===== config.mk =====
export PLATFORM = asap7
export DESIGN_NAME = regfile_2r1w
export DESIGN_NICKNAME = d
export VERILOG_FILES = /design/src/rtl/regfile_2r1w.sv
export SDC_FILE = /design/constraint.sdc
export NUM_CORES = 1
export LEC_CHECK = 0
export BUFFER_PORTS_ARGS = -buffer_cell BUFx2_ASAP7_75t_R
export CAP_MARGIN = 30
export CORE_UTILIZATION = 50
export CORNER = WC
export DETAILED_ROUTE_END_ITERATION = 16
export PLACE_DENSITY_LB_ADDON = 0.08
export SETUP_SLACK_MARGIN = 15.0
export SLEW_MARGIN = 20
export SYNTH_ARGS = -nofsm -noshare
export SYNTH_HDL_FRONTEND = slang
export SYNTH_SLANG_ARGS = --single-unit

===== constraint.sdc =====
# times in ps, capacitances in fF
create_clock -name clk -period 400 [get_ports clk]
set_clock_uncertainty 10 [all_clocks]
set_input_delay 40 -clock clk [delete_from_list [all_inputs] [get_ports clk]]
set_output_delay 40 -clock clk [all_outputs]
set_load 2 [all_outputs]

===== src/rtl/regfile_2r1w.sv =====
// ============================================================================
// Module      : regfile_2r1w
// Description : Synchronous register file, two registered read ports and one
//               write port. Optional hardwired zero register and optional
//               same-cycle write-to-read forwarding.
// Ports       : clk            rising-edge clock
//               reset          synchronous active-high reset
//               we/wa/wd       write enable, address, data
//               re_a/ra_a/rd_a read enable, address, registered data (port A)
//               re_b/ra_b/rd_b read enable, address, registered data (port B)
// Revision    : 1.0 - initial release
// ============================================================================
`default_nettype none

module regfile_2r1w #(
  parameter int N        = 8,   // data width
  parameter int AW       = 5,   // address width, DEPTH = 2**AW
  parameter int ZERO_REG = 1,   // 1: register 0 is hardwired to zero
  parameter int BYPASS   = 1    // 1: forward same-cycle write data to reads
) (
  input  logic          clk,
  input  logic          reset,
  input  logic          we,
  input  logic [AW-1:0] wa,
  input  logic [N-1:0]  wd,
  input  logic          re_a,
  input  logic [AW-1:0] ra_a,
  output logic [N-1:0]  rd_a,
  input  logic          re_b,
  input  logic [AW-1:0] ra_b,
  output logic [N-1:0]  rd_b
);

  localparam int C_DEPTH = 2 ** AW;

  logic [N-1:0] r_regs [C_DEPTH];

  logic         w_wr_ok;
  logic [N-1:0] w_val_a;
  logic [N-1:0] w_val_b;

  // Writes aimed at the hardwired zero register are dropped here, so the
  // forwarding path below never sees them either.
  assign w_wr_ok = we & ~((ZERO_REG != 0) & (wa == '0));

  // Read value selection: zero register wins, then forwarded write data,
  // then the stored (pre-edge) contents.
  always_comb begin
    w_val_a = r_regs[ra_a];
    if ((ZERO_REG != 0) && (ra_a == '0)) begin
      w_val_a = '0;
    end else if ((BYPASS != 0) && w_wr_ok && (wa == ra_a)) begin
      w_val_a = wd;
    end
  end

  always_comb begin
    w_val_b = r_regs[ra_b];
    if ((ZERO_REG != 0) && (ra_b == '0)) begin
      w_val_b = '0;
    end else if ((BYPASS != 0) && w_wr_ok && (wa == ra_b)) begin
      w_val_b = wd;
    end
  end

  // Reset takes priority over any write or read presented in the same cycle.
  always_ff @(posedge clk) begin
    if (reset) begin
      for (int i = 0; i < C_DEPTH; i++) begin
        r_regs[i] <= '0;
      end
      rd_a <= '0;
      rd_b <= '0;
    end else begin
      if (w_wr_ok) begin
        r_regs[wa] <= wd;
      end
      if (re_a) begin
        rd_a <= w_val_a;
      end
      if (re_b) begin
        rd_b <= w_val_b;
      end
    end
  end

endmodule

`default_nettype wire


==> results.md, run 1 <==
- Clk sinks: 264
- FF-to-FF path depth: 6
- H-tree levels: 1
- TritonRoute pass-1 iters: 6
- Tmin final: 397 ps
- Pin count of the biggest net entering global routing: 52
- Post-Synthesis Cell Area: 241 um2
- Max-slew headroom: 23.6%
- CTS tree: done
- Critical Path Start Type: flip-flop
- Vias in the first global route: 16,941
- Layout area overhead: 10.3%
- Chip height: 24.0 um
- Crit path to: rd_b[0]
- Die width: 24.0 um
- Flop-to-flop setup slack: 3 ps
- Clock-pin slew on the worst setup and hold paths: 23 ps
- Wire length on M4: 895 um
- IO Count: 44
- Syn avg cell area: 0.117 um2
- Root Driver: BUFx8
- Footprint of the multi-input gates: 136 um2
- Hold Path Depth: 3
- Hold Path Class: primary input to flip-flop
- YS warnings: 1
- Critical path class: flip-flop to flip-flop
- Arrival time worst endpoint: 502 ps
- Setup TNS Final: 0 ps
- Commonest non-fill, non-tap cells in the layout: DFFHQNx1, INVx1, NAND2x1
- Peak Freq: 2.52 GHz
- Wl on M2: 2.75 mm
- Final Max Slew Viols: 0
- P_leak: 3660 nW
- Netlist cell types: 38
- Overall routing resource usage: 14.6%
- Commonest non-fill, non-tap cell in the layout: DFFHQNx1
- CP max FO: 3
- Sequential cell area: 77.0 um2
- Worst vdd ir: 6.28 mV
- First-pass GRT wire length: 10.5 mm
- CP endpoint kind: flip-flop
- Mapped Cells: 2,052
- Count of final setup violators: 0
- R2r endpoint: rd_b[0]
- Register bit total from synthesis: 264
- RSZ-0062 raised after global routing: true
- Share of cells above drive strength 1: 39.4%
- Vias post-DR: 20,304
- CTS Buf Count: 18
- Drt wl/cell: 3.10 um
- Fin nets: 2,201
- Post-Route Utilization: 55.4%
- Final Hold Viols: 0
- DR vias/cell: 8.65
- Row count: 81
- Post-detail-place hpwl: 5.18 mm
- Clock Latency Late Sink: 129 ps
- Post-route ant nets: 0
- Initial DRC Count: 530
- ANT cells: 0
- Core box area: 479 um2
- Syn Nets: 2,080
- GP Congestion: 0.658
- Drt drc: 0
- Initial Utilization: 50.3%
- P per Cell Area: 5300 nW/um2
- Final wirelength: 7.27 mm
- # Max-Cap Violations: 0
- Worst r2r src: r_regs[29][0]
- Crit share post-route: 99.2%
- Hold_sp: wd[0]
- Cell area after placement: 255 um2
- Status: finished, final reports clean
- Worst Tran Pin Value: 245 ps
- Fin area: 266 um2
- Wire length on M3: 3.47 mm
- Seq/Total Area, Yosys: 31.9%
- Die Footprint: 574 um2
- Data required, critical path: 505 ps
- CTS max path bufs: 3
- I/O Buffers: 43
- Grt ovf: 0
- Critical path startpoint: r_regs[29][0]
- FILL cells: 2,609
==> where the power goes <==
part | leakage, nW | switching (W) | internal (W)
clock network | 152 | 0.000231 | 0.000284
logic | 2840 | 0.000138 | 0.000112
registers | 669 | 0.00000779 | 0.000631
==> worst min path at each step <==
stage	end	slack, ps
2_1_floorplan	r_regs[23][0]	43
3_3_place_gp	r_regs[24][7]	90
3_5_place_dp	r_regs[2][0]	90
4_1_cts	r_regs[2][0]	7
5_1_grt	r_regs[2][0]	7
6_report	r_regs[2][0]	9
==> cell type report <==
type,instances,share of cell area [%]
well taps,162,1.78
inverters,251,4.17
clock inverters,3,0.176
repair buffers,317,11.0
multi-input cells,1321,51.3
flip-flops and latches,264,29.0
clock buffers,28,2.61
==> cells in the mapped netlist <==
library cell	n	share of area, %
OR2x2	3	0.11
BUFx4f	4	0.19
INVx2	1	0.024
OR5x1	3	0.15
OAI22x1	1	0.061
AO32x1	80	3.9
NAND3x1	1	0.067
BUFx12f	1	0.11
OA31x2	6	0.54
BUFx3	25	0.91
NAND2x1	232	8.4
DFFHQNx1	264	32
OR4x1	16	0.68
XOR2x2	7	0.47
AO22x2	1	0.061
AOI211x1	2	0.15
AND5x1	2	0.097
NOR3x1	1	0.067
INVx1	250	4.5
XOR2x1	3	0.22
OR3x1	143	5.2
OA21x2	221	9.4
AND4x1	8	0.34
AO221x1	19	1.1
OAI21x1	116	5.6
AO21x1	130	4.7
OA211x2	213	10
AOI221x1	6	0.51
AOI21x1	6	0.29
NOR2x1	33	1.2
AO31x2	2	0.19
AOI22x1	1	0.061
BUFx2	178	5.4
BUFx6f	8	0.48
OR4x2	1	0.048
AND2x2	38	1.4
AND3x1	20	0.73
AO33x2	6	0.36
==> critical path, cell delays in order, from the launching register on <==
cell      delay [ps]
DFFHQNx1         100
NAND2x1           19
OA211x2           62
OA21x2            44
OR4x1             55
AO32x1            45
OA211x2           48
==> flip-flops by register name, summed over array words and instances, names as in the netlist <==
name,cells
rd_a,8
rd_b,8
r_regs,248
==> what timing repair did <==
| action | 4_1_cts | 5_1_grt |
|---|---|---|
| pin swaps | 24 | 29 |
| setup buffers | 11 | 6 |
| setup endpoints to repair | 7 | 11 |
| hold endpoints to repair | 80 | 0 |
| hold buffers | 15 | 0 |
| gates resized for setup | 0 | 2 |
==> cell families after synthesis <==
family,after synthesis,share of synthesized area [%]
flip-flops,264,31.9
buffers and inverters,467,11.6
AND/OR/NAND/NOR,501,18.5
AO/OA/AOI/OAI,810,37.3
XOR/XNOR,10,0.684
==> metrics by stage <==
stage	std cells	worst slack, ps	hold WS [ps]	total power [W]
3_3_place_gp	2281	-67.1	89.5	0.000905
5_1_grt	2346	-4.36	7.42	0.00144
3_5_place_dp	2281	-70.0	90.2	0.000905
6_report	2346	3.23	9.27	0.00141
2_1_floorplan	2052	-6.81	42.7	0.000846
4_1_cts	2338	3.42	7.42	0.00140
==> metal layers <==
metal | track usage (%) | vias to the layer above | share of wire (%)
M1 | - | 7430 | -
M2 | 35.9 | 11228 | 38
M3 | 29.4 | 1506 | 48
M4 | 3.84 | 132 | 12
M5 | 1.81 | 6 | 1.9
M6 | 0 | 2 | 0.15
M7 | 0 | - | 0.041
Power figures use the tool's default switching activity.
==> run 2: changes to the inputs <==
- CORE_ASPECT_RATIO: unset -> 0.9
==> run 2 against run 1 <==
Against the previous run:
- the run now ends with negative setup slack unresolved
- final cell count down 0.30%
- register-to-register slack worse by 12 ps
- setup slack worse by 12 ps
- first-iteration DRC count up 25%
- via count up 0.49%
- clock power about the same
- count of clock-buffer cells in the layout down 4
- power about the same
- non-clock buffer count up 5
- critical path type unchanged
- critical endpoint is now rd_a[0]
- largest cell class unchanged
- largest power group unchanged
- highest routed layer is now M5
==> results.md, run 2 (synthesis gave the netlist of run 1 again) <==
- CP max FO: 3
- Post-Route Utilization: 55.9%
- First-pass GRT wire length: 10.5 mm
- Worst Tran Pin Value: 264 ps
- Peak Freq: 2.45 GHz
- FILL cells: 2,635
- Layout area overhead: 10.1%
- P per Cell Area: 5300 nW/um2
- Overall routing resource usage: 14.7%
- CTS tree: done
- Root Driver: BUFx8
- Vias in the first global route: 17,201
- Die Footprint: 574 um2
- Drt wl/cell: 3.12 um
- Clock-pin slew on the worst setup and hold paths: 23 ps
- Post-detail-place hpwl: 5.32 mm
- Fin worst setup slack: -8.70 ps
- Count of final setup violators: 2
- Arrival time worst endpoint: 513 ps
- Crit share post-route: 102%
- Commonest non-fill, non-tap cells in the layout: DFFHQNx1, INVx1, NAND2x1
- Fin nets: 2,205
- Share of cells above drive strength 1: 39.5%
- I/O Buffers: 43
- CTS max path bufs: 3
- Hold Path Class: primary input to flip-flop
- Clock Latency Late Sink: 128 ps
- Chip height: 22.8 um
- RSZ-0062 raised after global routing: true
- Clk sinks: 264
- Setup WS pre-CTS: -47.4 ps
- Pin count of the biggest net entering global routing: 63
- P_leak: 3680 nW
- Row count: 76
- Critical Path Start Type: flip-flop
- Max-slew headroom: 17.4%
- Die width: 25.1 um
- CP endpoint kind: flip-flop
- Failing checks: negative setup slack
- CTS Buf Count: 17
- Fin cells: 2,339
- Final Max Slew Viols: 0
- Worst vdd ir: 2.33 mV
- ANT cells: 0
- Post-route ant nets: 0
- Final wirelength: 7.30 mm
- GP Congestion: 0.656
- Dpl cells: 2,277
- IO Count: 44
- Vias post-DR: 20,404
- Critical path class: flip-flop to flip-flop
- Status: finished, violations left
- Initial DRC Count: 661
- Final Hold Viols: 0
- Tmin final: 409 ps
- Core box area: 474 um2
- Commonest non-fill, non-tap cell in the layout: DFFHQNx1
- DR vias/cell: 8.72
- H-tree levels: 1
- Max reg flops: 248
- Most flops, register: r_regs
- Biggest regs: r_regs: 248 flops, rd_a: 8 flops, rd_b: 8 flops
- TritonRoute pass-1 iters: 6
- Drt drc: 0
- Grt ovf: 0
- Data required, critical path: 504 ps
- # Max-Cap Violations: 0
- Initial Utilization: 50.8%
run 2: worst paths after layout:
kind	start	end	slack, ps	cells after the start
hold / removal	re_a	rd_a[1]	12	5
setup / recovery	r_regs[11][0]	rd_a[0]	-9	6
hold reg to reg	r_regs[2][4]	r_regs[2][4]	90	2
setup reg to reg	r_regs[11][0]	rd_a[0]	-9	6
run 2: stage by stage:
step	power (W)	hold WS, ps	TNS (ps)	instance area [um2]
floorplan	0.000846	42.7	-9.24	244
global placement	0.000906	89.6	-3937	256
detailed placement	0.000907	90.3	-4614	256
CTS	0.00140	6.46	-5.15	265
finish	0.00141	12.2	-14.2	265
global route	0.00143	7.01	-21.2	265
run 2: power by group:
group          internal (W)  switching, W
Clock              0.000282      0.000231
Combinational      0.000112      0.000140
Sequential         0.000631    0.00000783
Total               0.00102      0.000379
run 2: timing repair:
| action | in CTS | in global routing |
|---|---|---|
| hold buffers | 15 | 0 |
| resized for setup | 3 | 3 |
| gates cloned | 0 | 0 |
| pin swaps | 48 | 30 |
| setup endpoints to repair | 7 | 9 |
| endpoints found under the hold margin | 58 | 0 |
| setup buffers | 11 | 7 |
run 2: area by class of cell:
cell class	count	area [um2]	area share, %
multi-input cells	1321	136	51.4
flip-flops and latches	264	77.0	29.0
repair buffers	322	29.3	11.0
inverters	251	11.1	4.17
clock buffers	24	6.69	2.52
well taps	152	4.43	1.67
clock inverters	5	0.437	0.165
run 2: worst max-delay path, cell delays in order, from the launching register on:
cell and delay (ps):
DFFHQNx1 101, NAND2x1 21, OA211x2 55, OR3x1 54
AO33x2 73, AO21x1 36, OA211x2 47
run 2: metal layers:
metal  up-vias  global-route usage [%]  wire [um]
M3        1570                    28.4       3350
M5           0                    1.91        145
M4         114                    4.51       1010
M7           -                   0.116          0
M6           0                       0          0
M2       11283                    36.8       2800
M1        7437                       -          -
